`config.mk`:
```
export PLATFORM = ihp-sg13g2
export DESIGN_NAME = onehot_scan_decoder_flat
export DESIGN_NICKNAME = d
export VERILOG_FILES = /design/src/rtl/onehot_scan_decoder_pkg.sv /design/src/rtl/onehot_scan_decoder_if.sv /design/src/rtl/onehot_scan_decoder_dec.sv /design/src/rtl/onehot_scan_decoder.sv /design/src/flat_wrapper.sv
export SDC_FILE = /design/constraint.sdc
export NUM_CORES = 1
export LEC_CHECK = 0
export BUFFER_PORTS_ARGS = -buffer_cell sg13g2_buf_2
export CAP_MARGIN = 10
export CORE_MARGIN = 20
export CORE_UTILIZATION = 35
export DETAILED_ROUTE_END_ITERATION = 10
export PLACE_DENSITY = 0.6
export SYNTH_ARGS = -nofsm -noshare
export SYNTH_HDL_FRONTEND = slang
export SYNTH_SLANG_ARGS = --single-unit
```
`constraint.sdc`:
```
create_clock -name clk -period 1.71 [get_ports clk]
set_input_delay 0.4275 -clock clk [delete_from_list [all_inputs] [get_ports clk]]
set_output_delay 0.4275 -clock clk [all_outputs]
set_load 0.01 [all_outputs]
```
`src/rtl/onehot_scan_decoder_pkg.sv`:
```
// onehot_scan_pkg: shared encodings for the one-hot scan decoder.
//   mode_e  : values of the 2-bit mode input.
//   state_e : controller states.
//   onehot_w: output width for a given select width.
package onehot_scan_pkg;

  typedef enum logic [1:0] {
    MODE_DECODE    = 2'b00,
    MODE_SCAN_UP   = 2'b01,
    MODE_SCAN_DOWN = 2'b10,
    MODE_CLEAR     = 2'b11
  } mode_e;

  typedef enum logic [1:0] {
    IDLE = 2'd0,
    DEC  = 2'd1,
    SCAN = 2'd2
  } state_e;

  function automatic int onehot_w(input int n_sel);
    return (n_sel < 1) ? 1 : (1 << n_sel);
  endfunction

endpackage

```
`src/rtl/onehot_scan_decoder_if.sv`:
```
// onehot_scan_decoder_if: control/handshake bundle of the scan decoder.
//   master: en, mode, in_valid, sel, dwell out; in_ready, o, o_valid, idx, wrap in.
//   slave : the decoder side (mirror of master).
interface onehot_scan_decoder_if
  import onehot_scan_pkg::*;
#(
  parameter int N_SEL   = 3,
  parameter int DWELL_W = 8
);
  localparam int OUT_W = onehot_w(N_SEL);

  logic               en;
  logic [1:0]         mode;
  logic               in_valid;
  logic               in_ready;
  logic [N_SEL-1:0]   sel;
  logic [DWELL_W-1:0] dwell;
  logic [OUT_W-1:0]   o;
  logic               o_valid;
  logic [N_SEL-1:0]   idx;
  logic               wrap;

  modport master (
    output en, mode, in_valid, sel, dwell,
    input  in_ready, o, o_valid, idx, wrap
  );

  modport slave (
    input  en, mode, in_valid, sel, dwell,
    output in_ready, o, o_valid, idx, wrap
  );
endinterface

```
`src/rtl/onehot_scan_decoder_dec.sv`:
```
// onehot_dec: purely combinational N_SEL -> 2**N_SEL one-hot decoder.
//   idx    : binary index
//   onehot : single bit set at position idx
module onehot_dec
  import onehot_scan_pkg::*;
#(
  parameter int N_SEL = 3,
  localparam int OUT_W = onehot_w(N_SEL)
) (
  input  logic [N_SEL-1:0] idx,
  output logic [OUT_W-1:0] onehot
);

  always_comb begin
    onehot      = '0;
    onehot[idx] = 1'b1;
  end

endmodule

```
`src/rtl/onehot_scan_decoder.sv`:
```
// onehot_scan_decoder: registered binary-to-one-hot decoder with a
// valid/ready load port and an autonomous walking-one scan mode.
//   clk  : rising-edge clock
//   rst  : asynchronous active-high reset
//   bus  : slave side of onehot_scan_decoder_if
//          in : en, mode, in_valid, sel, dwell
//          out: in_ready, o (one-hot or zero), o_valid, idx, wrap (pulse)
module onehot_scan_decoder
  import onehot_scan_pkg::*;
#(
  parameter int N_SEL   = 3,
  parameter int DWELL_W = 8
) (
  input  logic                  clk,
  input  logic                  rst,
  onehot_scan_decoder_if.slave  bus
);

  localparam int OUT_W = onehot_w(N_SEL);

  state_e             state_q, state_d;
  logic [N_SEL-1:0]   idx_q, idx_d;
  logic               o_valid_q, o_valid_d;
  logic               wrap_q, wrap_d;
  logic [DWELL_W-1:0] dwell_q, dwell_d;
  logic [DWELL_W-1:0] cnt_q, cnt_d;
  logic [OUT_W-1:0]   o_q, o_d;
  logic [OUT_W-1:0]   onehot_nxt;

  mode_e mode;
  logic  accept;

  assign mode        = mode_e'(bus.mode);
  // Ready never looks at in_valid, so a source may wait on it safely.
  assign bus.in_ready = bus.en & ~rst & (mode != MODE_CLEAR);
  assign accept       = bus.in_valid & bus.in_ready;

  // Next-state / datapath. Priority: en=0 freeze, CLEAR, accept, scan step.
  always_comb begin
    state_d   = state_q;
    idx_d     = idx_q;
    o_valid_d = o_valid_q;
    dwell_d   = dwell_q;
    cnt_d     = cnt_q;
    wrap_d    = 1'b0;

    if (bus.en) begin
      if (mode == MODE_CLEAR) begin
        state_d   = IDLE;
        idx_d     = '0;
        o_valid_d = 1'b0;
      end else if (accept) begin
        // An accept overrides any step that would have been due this cycle.
        idx_d     = bus.sel;
        o_valid_d = 1'b1;
        if (mode == MODE_DECODE) begin
          state_d = DEC;
        end else begin
          state_d = SCAN;
          dwell_d = bus.dwell;
          cnt_d   = bus.dwell;
        end
      end else if (state_q == SCAN) begin
        if (mode == MODE_DECODE) begin
          // Freeze in place: o and the counter keep their values.
          state_d = DEC;
        end else if (cnt_q == '0) begin
          // Direction is taken from the live mode, so UP/DOWN swaps
          // apply at the next step without disturbing idx or count.
          cnt_d = dwell_q;
          if (mode == MODE_SCAN_UP) begin
            idx_d  = idx_q + 1'b1;
            wrap_d = (idx_q == {N_SEL{1'b1}});
          end else begin
            idx_d  = idx_q - 1'b1;
            wrap_d = (idx_q == '0);
          end
        end else begin
          cnt_d = cnt_q - 1'b1;
        end
      end
    end
  end

  onehot_dec #(.N_SEL(N_SEL)) u_dec (
    .idx    (idx_d),
    .onehot (onehot_nxt)
  );

  // Output stays all-zero unless a valid index is held.
  assign o_d = o_valid_d ? onehot_nxt : '0;

  always_ff @(posedge clk or posedge rst) begin
    if (rst) begin
      state_q   <= IDLE;
      idx_q     <= '0;
      o_valid_q <= 1'b0;
      wrap_q    <= 1'b0;
      dwell_q   <= '0;
      cnt_q     <= '0;
      o_q       <= '0;
    end else begin
      state_q   <= state_d;
      idx_q     <= idx_d;
      o_valid_q <= o_valid_d;
      wrap_q    <= wrap_d;
      dwell_q   <= dwell_d;
      cnt_q     <= cnt_d;
      o_q       <= o_d;
    end
  end

  assign bus.o       = o_q;
  assign bus.o_valid = o_valid_q;
  assign bus.idx     = idx_q;
  assign bus.wrap    = wrap_q;

endmodule

```
`src/flat_wrapper.sv`:
```
// flat-port wrapper written by rule: the top's interface ports become plain ports
module onehot_scan_decoder_flat import onehot_scan_pkg::*;
#(
  parameter int N_SEL   = 3,
  parameter int DWELL_W = 8
)
  (clk, rst, bus_en, bus_mode, bus_in_valid, bus_sel, bus_dwell, bus_in_ready, bus_o, bus_o_valid, bus_idx, bus_wrap);
  onehot_scan_decoder_if #(.N_SEL(N_SEL), .DWELL_W(DWELL_W)) bus_i ();
  input  logic clk;
  input  logic rst;
  input wire logic [$bits(bus_i.en)-1:0] bus_en;
  input wire logic [$bits(bus_i.mode)-1:0] bus_mode;
  input wire logic [$bits(bus_i.in_valid)-1:0] bus_in_valid;
  input wire logic [$bits(bus_i.sel)-1:0] bus_sel;
  input wire logic [$bits(bus_i.dwell)-1:0] bus_dwell;
  output wire logic [$bits(bus_i.in_ready)-1:0] bus_in_ready;
  output wire logic [$bits(bus_i.o)-1:0] bus_o;
  output wire logic [$bits(bus_i.o_valid)-1:0] bus_o_valid;
  output wire logic [$bits(bus_i.idx)-1:0] bus_idx;
  output wire logic [$bits(bus_i.wrap)-1:0] bus_wrap;
  assign bus_i.en = bus_en;
  assign bus_i.mode = bus_mode;
  assign bus_i.in_valid = bus_in_valid;
  assign bus_i.sel = bus_sel;
  assign bus_i.dwell = bus_dwell;
  assign bus_in_ready = bus_i.in_ready;
  assign bus_o = bus_i.o;
  assign bus_o_valid = bus_i.o_valid;
  assign bus_idx = bus_i.idx;
  assign bus_wrap = bus_i.wrap;
  onehot_scan_decoder #(.N_SEL(N_SEL), .DWELL_W(DWELL_W)) u_core (.clk(clk), .rst(rst), .bus(bus_i));
endmodule
```
==> results.json, run 1 <==
{
  "die_area_um2": 17500,
  "antenna_cells_inserted": 0,
  "ff2ff_setup_slack_ns": 0.22,
  "synth.lib_cells_used.distinct": 32,
  "grtUsagemetal2_pct": 11.8,
  "layout_min_cycle_time_ns": 1.51,
  "setup.worst_path.class": "in2out",
  "overflow": 0,
  "ctsResizeCount": 0,
  "fin_cells": 225,
  "ys_seq_elements": 31,
  "ys_dominant_reg_cell": "sg13g2_dfrbpq_1",
  "netlist_area_um2": 2970,
  "slew_headroom_pct": 89.2,
  "hpwlAfterDp_um": 4420,
  "drive_above_1_share_pct": 21.3,
  "n_fill_cell": 503,
  "post-place-cells": 215,
  "synthTopCellsByArea": "sg13g2_dfrbpq_1 51%, sg13g2_o21ai_1 7.3%, sg13g2_mux2_1 6.1%",
  "boundaryPins": 31,
  "clk_pin_slew_worst_paths_ns": 0.04,
  "grtUsagemetal4_pct": 0,
  "required_ns": 1.28,
  "grt_first_pass_wirelength_um": 9110,
  "achievable-frequency_mhz": 661,
  "vias_in_the_first_global_route": 1478,
  "cts_hold_buf": 0,
  "hold_viol": 0,
  "port_buffers": 30,
  "antenna_violating_nets_post_route": 0,
  "finalInstanceArea_um2": 3460,
  "worstSetupStartpointType": "input pin",
  "timing.critical_path.cells": "buf_2 -> nand2_1 -> and2_1 -> and2_1 -> buf_2",
  "netlist.top_cell.by_area": "sg13g2_dfrbpq_1",
  "die_width_um": 132,
  "initial_antenna_violation_count": 0,
  "critical_path.max_fanout": 8,
  "rows": 23,
  "count_leader_synth": "sg13g2_dfrbpq_1",
  "clock_tree.buffer_depth": 2,
  "initial_utilization_pct": 37.3,
  "fanout_violations": 0,
  "wire_length_after_detailed_routing_um": 5780,
  "outcome": "finished, final reports clean",
  "clock_net_sink_count": 31,
  "synth_sequential_area_ratio_pct": 51.1,
  "grt_max_degree": 9,
  "leakagePower_uw": 0.295,
  "clock_tree_from_tritoncts": "done",
  "finalSetupViolCount": 0,
  "power.ir.vdd_worst_uv": 4320,
  "die_y_um": 132,
  "tightest_slew_ns": 0.271,
  "cts.htree.levels": 3,
  "cts_setup_buffers": 0,
  "critical_path.slowest_cell": "sg13g2_nand2_1",
  "post-route-drc-count": 0,
  "synth_area_per_cell_um2": 17.1,
  "total_global_routing_track_utilization_pct": 4.78,
  "area_growth_pct": 16.5,
  "cp_data_arrival_time_ns": 1.09,
  "global_route.usage.metal3_pct": 7.77,
  "postSynthNetCount": 191,
  "globalRoute.busiestLayer": "Metal2",
  "route.detailed.vias_per_inst": 6.18,
  "dpl-instance-area_um2": 3330,
  "detail_route.iter0.violations": 72,
  "synth_common_cells": "31 x sg13g2_dfrbpq_1, 24 x sg13g2_o21ai_1, 18 x sg13g2_nor2_1",
  "total_vias_in_the_final_route": 1391,
  "report.final.slew_viol_count": 0,
  "end_kind": "primary output",
  "clk-insertion-delay-late_ns": 0.22,
  "critical_path.max_stage_delay_ns": 0.21,
  "hold_class": "reg2reg",
  "detail_route.first_pass.iterations": 4,
  "maxCapViolCount": 0,
  "fin_worst_skew_ns": 0.00346,
  "place_congestion": 0.487,
  "power_per_cell_area_nw_per_um2": 604,
  "top_delay_family_on_crit_path": "simple AND/OR/NAND/NOR gates",
  "postSynthCellCount": 174,
  "yosys_warnings": 1,
  "wl_per_cell_um": 25.7,
  "final_min_period_over_clock_period_pct": 88.5,
  "final_net_count": 243,
  "cts_buffers": 9,
  "timing.setup.tns_ns": 0,
  "synth_largest_type_area_fraction_pct": 51.1,
  "design.core.area_um2": 7970,
  "num_tap_cells": 0,
  "crit_buf_inv": 2,
  "grt_setup_unrepaired": "no",
  "clockRootBuffer": "sg13g2_buf_4"
}
==> kinds of logic (layout without fill, tap and decap cells) <==
group,Yosys count,count (layout),share of synthesized area (%)
xor gates and xnor gates,2,2,0.977
AOI/OAI and AO/OA,40,40,13.3
muxes,10,10,6.11
DFF,31,31,51.1
buffers and inverters,17,68,3.85
and+or+nand+nor,74,74,24.7
==> cell type report <==
type | count | area [um2] | area share, %
Clock inverter | 1 | 5.44 | 0.157
Multi-Input combinational cell | 126 | 1340 | 38.7
Timing Repair Buffer | 48 | 412 | 11.9
Clock buffer | 9 | 131 | 3.77
Sequential cell | 31 | 1520 | 43.9
Inverter | 10 | 56.2 | 1.62
==> per-layer routing <==
metal	up-vias	routed length, um
Metal1	750	-
Metal2	628	3080
Metal3	13	2640
Metal5	-	0
Metal4	0	48
==> worst paths after layout <==
kind,cells after the start,startpoint,endpoint
worst max-delay path,5,bus_mode[1],bus_in_ready
worst min-delay path,2,u_core.dwell_q[4],u_core.dwell_q[4]
worst max register to register,6,u_core.cnt_q[0],u_core.bus.o[3]
worst min register to register,2,u_core.dwell_q[4],u_core.dwell_q[4]
max in group asynchronous,4,rst,u_core.dwell_q[6]
min in group asynchronous,2,rst,u_core.state_q[1]
==> sequential cells by signal (all words and copies together) (netlist names) <==
signal              flops
u_core.bus.o_valid      1
u_core.state_q          2
u_core.bus.idx          3
u_core.dwell_q          8
u_core.bus.wrap         1
u_core.cnt_q            8
u_core.bus.o            8
==> worst min-delay path, cell delays in order (launching register included) <==
cell             delay, ns
sg13g2_dfrbpq_1       0.18
sg13g2_nand2_1        0.04
sg13g2_o21ai_1        0.04
==> per-stage QoR <==
stage | worst slack, ns | util (%) | hold slack [ns] | total power [uW]
2_1_floorplan | 0.179 | - | 0.264 | 1610
3_3_place_gp | 0.0863 | 41.7 | 0.278 | 1730
3_5_place_dp | 0.0304 | 41.7 | 0.279 | 1740
4_1_cts | 0.216 | 43.4 | 0.289 | 2110
5_1_grt | 0.120 | 43.4 | 0.314 | 2200
6_report | 0.197 | 43.4 | 0.292 | 2090
==> power breakdown <==
part | switching (uW) | internal, uW
logic | 234 | 197
clock network | 172 | 194
registers | 85.9 | 1210
==> layout by cell type, fill, tap and decap left out, types with 6 or more instances in the layout <==
master / synthesis / layout
sg13g2_o21ai_1: 24 / 24
sg13g2_buf_4: 1 / 10
sg13g2_buf_2: 0 / 31
sg13g2_nand2_1: 9 / 9
sg13g2_a22oi_1: 7 / 7
sg13g2_dfrbpq_1: 31 / 31
sg13g2_nor4_1: 6 / 6
sg13g2_buf_1: 6 / 16
sg13g2_mux2_1: 10 / 10
sg13g2_inv_1: 9 / 10
sg13g2_nor2_1: 18 / 18
Power figures use the tool's default switching activity.
==> inputs of run 2 (changes only) <==
CAP_MARGIN = 30   (was 10)
GPL_TIMING_DRIVEN = 0   (was unset)
==> results.json, run 2 (synthesis gave the netlist of run 1 again) <==
{
  "finalCoreUtilization_pct": 43.3,
  "timing.critical_path.cells": "buf_2 -> nor2b_1 -> and3_1 -> buf_1 -> buf_1 -> buf_1 -> mux2_1 -> o21ai_1",
  "area_growth_pct": 16.2,
  "setup.worst_path.class": "in2reg",
  "most-common-layout-cells": "31 x sg13g2_dfrbpq_1, 30 x sg13g2_buf_2, 24 x sg13g2_o21ai_1",
  "final.hold.worst_slack_ns": 0.291,
  "n_fill_cell": 496,
  "critical_path.max_stage_delay_ns": 0.28,
  "metal4_routed_length_um": 39,
  "grt_setup_unrepaired": "no",
  "initial_antenna_violation_count": 0,
  "min_from": "u_core.dwell_q[4]",
  "detail_route.iter0.violations": 90,
  "power.ir.vdd_worst_uv": 2140,
  "p_clk_share_pct": 17.4,
  "achievable-frequency_mhz": 632,
  "critical_path.max_fanout": 8,
  "top_layer": "Metal4",
  "fin_worst_skew_ns": 0.00713,
  "die_width_um": 132,
  "finalSetupViolCount": 0,
  "tightest_slew_ns": 0.327,
  "die_y_um": 132,
  "post-route-drc-count": 0,
  "total_vias_in_the_final_route": 1414,
  "report.final.slew_viol_count": 0,
  "cts_hold_buf": 0,
  "grt_first_pass_wirelength_um": 9060,
  "outcome": "finished, final reports clean",
  "num_tap_cells": 0,
  "clockRootBuffer": "sg13g2_buf_4",
  "wl_per_cell_um": 26.1,
  "internal_power_uw": 1610,
  "rr_startpoint": "u_core.cnt_q[0]",
  "rows": 23,
  "worstSetupStartpointType": "input pin",
  "die_area_um2": 17500,
  "grt_max_degree": 9,
  "required_ns": 1.81,
  "slew_headroom_pct": 87.0,
  "initial_utilization_pct": 37.3,
  "seq_power_share_pct": 61.6,
  "timing.setup.tns_ns": 0,
  "p_comb_share_pct": 21.1,
  "leakagePower_uw": 0.297,
  "layout_min_cycle_time_ns": 1.58,
  "clk_pin_slew_worst_paths_ns": 0.04,
  "clock_tree_from_tritoncts": "done",
  "drive_above_1_share_pct": 21.0,
  "end_kind": "flip-flop",
  "design.core.area_um2": 7970,
  "ctsResizeCount": 0,
  "switchingPower_uw": 494,
  "route.detailed.vias_per_inst": 6.31,
  "vias_in_the_first_global_route": 1467,
  "total_global_routing_track_utilization_pct": 4.80,
  "port_buffers": 30,
  "final_min_period_over_clock_period_pct": 92.5,
  "cts_buffers": 9,
  "clk-insertion-delay-late_ns": 0.23,
  "layout_setup_ws_ns": 0.127,
  "overflow": 0,
  "cts_setup_buffers": 0,
  "hold_class": "reg2reg",
  "metal2Wirelength_um": 3160,
  "power_per_cell_area_nw_per_um2": 609,
  "clock_tree.buffer_depth": 2,
  "hpwlAfterDp_um": 4430,
  "totalPowerFinal_uw": 2100,
  "hold_viol": 0,
  "worstSetupStartpoint": "bus_in_valid",
  "layout.cells.most_common": "sg13g2_dfrbpq_1",
  "critical_path.slowest_cell": "sg13g2_nor2b_1",
  "wire_length_after_detailed_routing_um": 5840,
  "pre_cts_slack_ns": -0.113,
  "place_congestion": 0.481,
  "detail_route.first_pass.iterations": 4,
  "cp_data_arrival_time_ns": 1.68,
  "dr_wl_metal3_um": 2640,
  "fanout_violations": 0,
  "swShare_pct": 23.5,
  "boundaryPins": 31,
  "final_net_count": 242,
  "maxCapViolCount": 0,
  "clock_net_sink_count": 31,
  "antenna_cells_inserted": 0,
  "cts.htree.levels": 3,
  "critical_path.most_common_cell": "sg13g2_buf_1",
  "antenna_violating_nets_post_route": 0
}
## run 2: changes by cell type in the layout (fill, tap and decap cells not counted)
| cell | change |
|---|---|
| sg13g2_buf_2 | -1 |
## run 2: routing by layer
metal	track usage, %	vias to the layer above
Metal5	0	-
Metal4	0	0
Metal2	12.0	651
Metal1	-	750
Metal3	7.73	13
## run 2: worst paths after layout
path | endpoint | slack, ns | depth (start not counted)
hold / removal | u_core.dwell_q[4] | 0.29 | 2
setup / recovery | u_core.cnt_q[4] | 0.13 | 8
max in group asynchronous | u_core.dwell_q[3] | 0.58 | 5
hold reg to reg | u_core.dwell_q[4] | 0.29 | 2
setup reg to reg | u_core.bus.o[1] | 0.21 | 7
min in group asynchronous | u_core.dwell_q[7] | 0.56 | 3
## run 2: layout make-up
type                       instances  area (um2)  share of cell area (%)
buffer                             7        58.1                    1.68
clock buffer                       9         131                    3.78
sequential                        31        1520                    44.0
timing repair buffer              40         345                    9.98
clock inverter                     1        5.44                   0.158
multi-input combinational        126        1340                    38.8
inverter                          10        56.2                    1.63
## run 2: power groups by stage
stage	registers (uW)	logic [uW]	clock network [uW]
2_1_floorplan	1290	326	0
3_3_place_gp	1300	432	0
3_5_place_dp	1300	437	0
4_1_cts	1290	441	376
5_1_grt	1310	493	403
6_report	1290	443	366
## run 2: critical path, delay by kind of cell
kind	cells	cell delay [ns]
simple gates	2	0.47
buf+inv	4	0.51
compound gates	1	0.07
mux	1	0.20
## run 2: stage by stage
stage	instance area, um2	instances
final	3450	224
after global routing	3450	224
after CTS	3450	224
after detailed placement	3320	214
after global placement	3240	204
after floorplan	2970	174
==> inputs of run 3 (changes only) <==
CELL_PAD_IN_SITES_DETAIL_PLACEMENT = 1   (was unset)
CELL_PAD_IN_SITES_GLOBAL_PLACEMENT = 1   (was unset)
PLACE_DENSITY = 0.71   (was 0.6)
clock period = 2 ns   (was 1.71 ns; I/O delays follow)
==> results.json, run 3 (synthesis gave the netlist of run 1 again) <==
{
  "clock_net_sink_count": 31,
  "overflow": 0,
  "fin_cells": 224,
  "port_buffers": 30,
  "route.detailed.vias_per_inst": 6.34,
  "post-route-drc-count": 0,
  "place_congestion": 0.488,
  "antenna_cells_inserted": 0,
  "wire_length_after_detailed_routing_um": 6150,
  "clk-insertion-delay-late_ns": 0.22,
  "critical_path.max_fanout": 8,
  "pre_cts_slack_ns": 0.0557,
  "required_ns": 1.50,
  "outcome": "finished, final reports clean",
  "die_width_um": 132,
  "p_clk_share_pct": 17.2,
  "setup.worst_path.class": "in2out",
  "area_growth_pct": 16.2,
  "ctsResizeCount": 0,
  "internal_power_uw": 1380,
  "design.core.area_um2": 7970,
  "report.final.slew_viol_count": 0,
  "drive_above_1_share_pct": 21.0,
  "detail_route.first_pass.iterations": 4,
  "grt_first_pass_wirelength_um": 9680,
  "maxCapViolCount": 0,
  "clock_tree_from_tritoncts": "done",
  "timing.critical_path.cells": "buf_2 -> inv_1 -> buf_1 -> buf_1 -> and2_1 -> buf_2",
  "total_vias_in_the_final_route": 1421,
  "cts_hold_buf": 0,
  "power.ir.vdd_worst_uv": 1970,
  "num_tap_cells": 0,
  "finalSetupViolCount": 0,
  "grt_max_degree": 9,
  "whs_path_depth": 2,
  "vias_in_the_first_global_route": 1536,
  "rr_startpoint": "u_core.cnt_q[0]",
  "clk_pin_slew_worst_paths_ns": 0.04,
  "swShare_pct": 23.5,
  "cp_data_arrival_time_ns": 1.26,
  "antenna_violating_nets_post_route": 0,
  "seq_power_share_pct": 61.4,
  "ff2ff_setup_slack_ns": 0.47,
  "hold_viol": 0,
  "boundaryPins": 31,
  "tightest_slew_ns": 0.363,
  "final.hold.worst_slack_ns": 0.287,
  "critical_path.reg2reg.endpoint": "u_core.bus.o[1]",
  "clockRootBuffer": "sg13g2_buf_4",
  "timing.setup.tns_ns": 0,
  "detail_route.iter0.violations": 100,
  "totalPowerFinal_uw": 1800,
  "achievable-frequency_mhz": 568,
  "grt_setup_unrepaired": "no",
  "fin_worst_skew_ns": 0.00381,
  "end_kind": "primary output",
  "wl_per_cell_um": 27.5,
  "slew_headroom_pct": 85.5,
  "cts_setup_buffers": 0,
  "initial_utilization_pct": 37.3,
  "rows": 23,
  "final_min_period_over_clock_period_pct": 88.0,
  "critical_path.max_stage_delay_ns": 0.23,
  "cts_buffers": 9,
  "hold_class": "reg2reg",
  "min_from": "u_core.dwell_q[4]",
  "critical_path.slowest_cell": "sg13g2_buf_1",
  "layout_min_cycle_time_ns": 1.76,
  "fanout_violations": 0,
  "worst_r2r_path_depth": 7,
  "leakagePower_uw": 0.277,
  "post-place-cells": 214,
  "final_net_count": 242,
  "initial_antenna_violation_count": 0,
  "clock_tree.buffer_depth": 2,
  "die_area_um2": 17500,
  "hold_end": "u_core.dwell_q[4]",
  "p_comb_share_pct": 21.4,
  "most-common-layout-cells": "31 x sg13g2_dfrbpq_1, 30 x sg13g2_buf_2, 24 x sg13g2_o21ai_1",
  "switchingPower_uw": 423,
  "power_per_cell_area_nw_per_um2": 521,
  "hpwlAfterDp_um": 4630,
  "cts.htree.levels": 3,
  "worstSetupStartpointType": "input pin",
  "die_y_um": 132,
  "layout_setup_ws_ns": 0.240,
  "layout.cells.most_common": "sg13g2_dfrbpq_1",
  "total_global_routing_track_utilization_pct": 5.07
}
-- run 3: cell counts in the layout (fill, tap and decap cells not counted) --
Identical to the previous run, type by type.
-- run 3: worst max-delay path: cells and delay by family --
family	cells	cell delay [ns]
buf+inv	5	0.62
simple gates	1	0.14
-- run 3: metal layers --
metal | wire length, um | up-vias | track usage, %
Metal2 | 3320 | 653 | 12.7
Metal3 | 2750 | 16 | 8.09
Metal5 | 17 | - | 0
Metal1 | - | 750 | -
Metal4 | 61 | 2 | 0.0538
-- run 3: worst max path at each step --
stage / end / slack, ns / startpoint
6_report: bus_in_ready / 0.24 / rst
5_1_grt: bus_in_ready / 0.17 / rst
4_1_cts: bus_in_ready / 0.22 / rst
3_5_place_dp: u_core.cnt_q[4] / 0.06 / bus_in_valid
3_3_place_gp: bus_in_ready / -0.03 / rst
2_1_floorplan: bus_in_ready / 0.32 / rst
-- run 3: power groups by stage --
| stage | Sequential [uW] | Combinational [uW] | Clock [uW] |
|---|---|---|---|
| 6_report | 1100 | 385 | 309 |
| 2_1_floorplan | 1100 | 279 | 0 |
| 5_1_grt | 1120 | 433 | 346 |
| 3_3_place_gp | 1110 | 374 | 0 |
| 4_1_cts | 1110 | 387 | 320 |
| 3_5_place_dp | 1110 | 384 | 0 |
-- run 3: stage by stage --
step	instance area [um2]	utilization, %
2_1_floorplan	2970	-
3_3_place_gp	3240	40.7
3_5_place_dp	3320	41.6
4_1_cts	3450	43.3
5_1_grt	3450	43.3
6_report	3450	43.3
-- run 3: cell type report --
type                       count  area [um2]
multi-input combinational    126        1340
clock buffer                   9         131
buffer                         7        58.1
sequential                    31        1520
inverter                      10        56.2
clock inverter                 1        5.44
fill                         566        4520
timing repair buffer          40         345
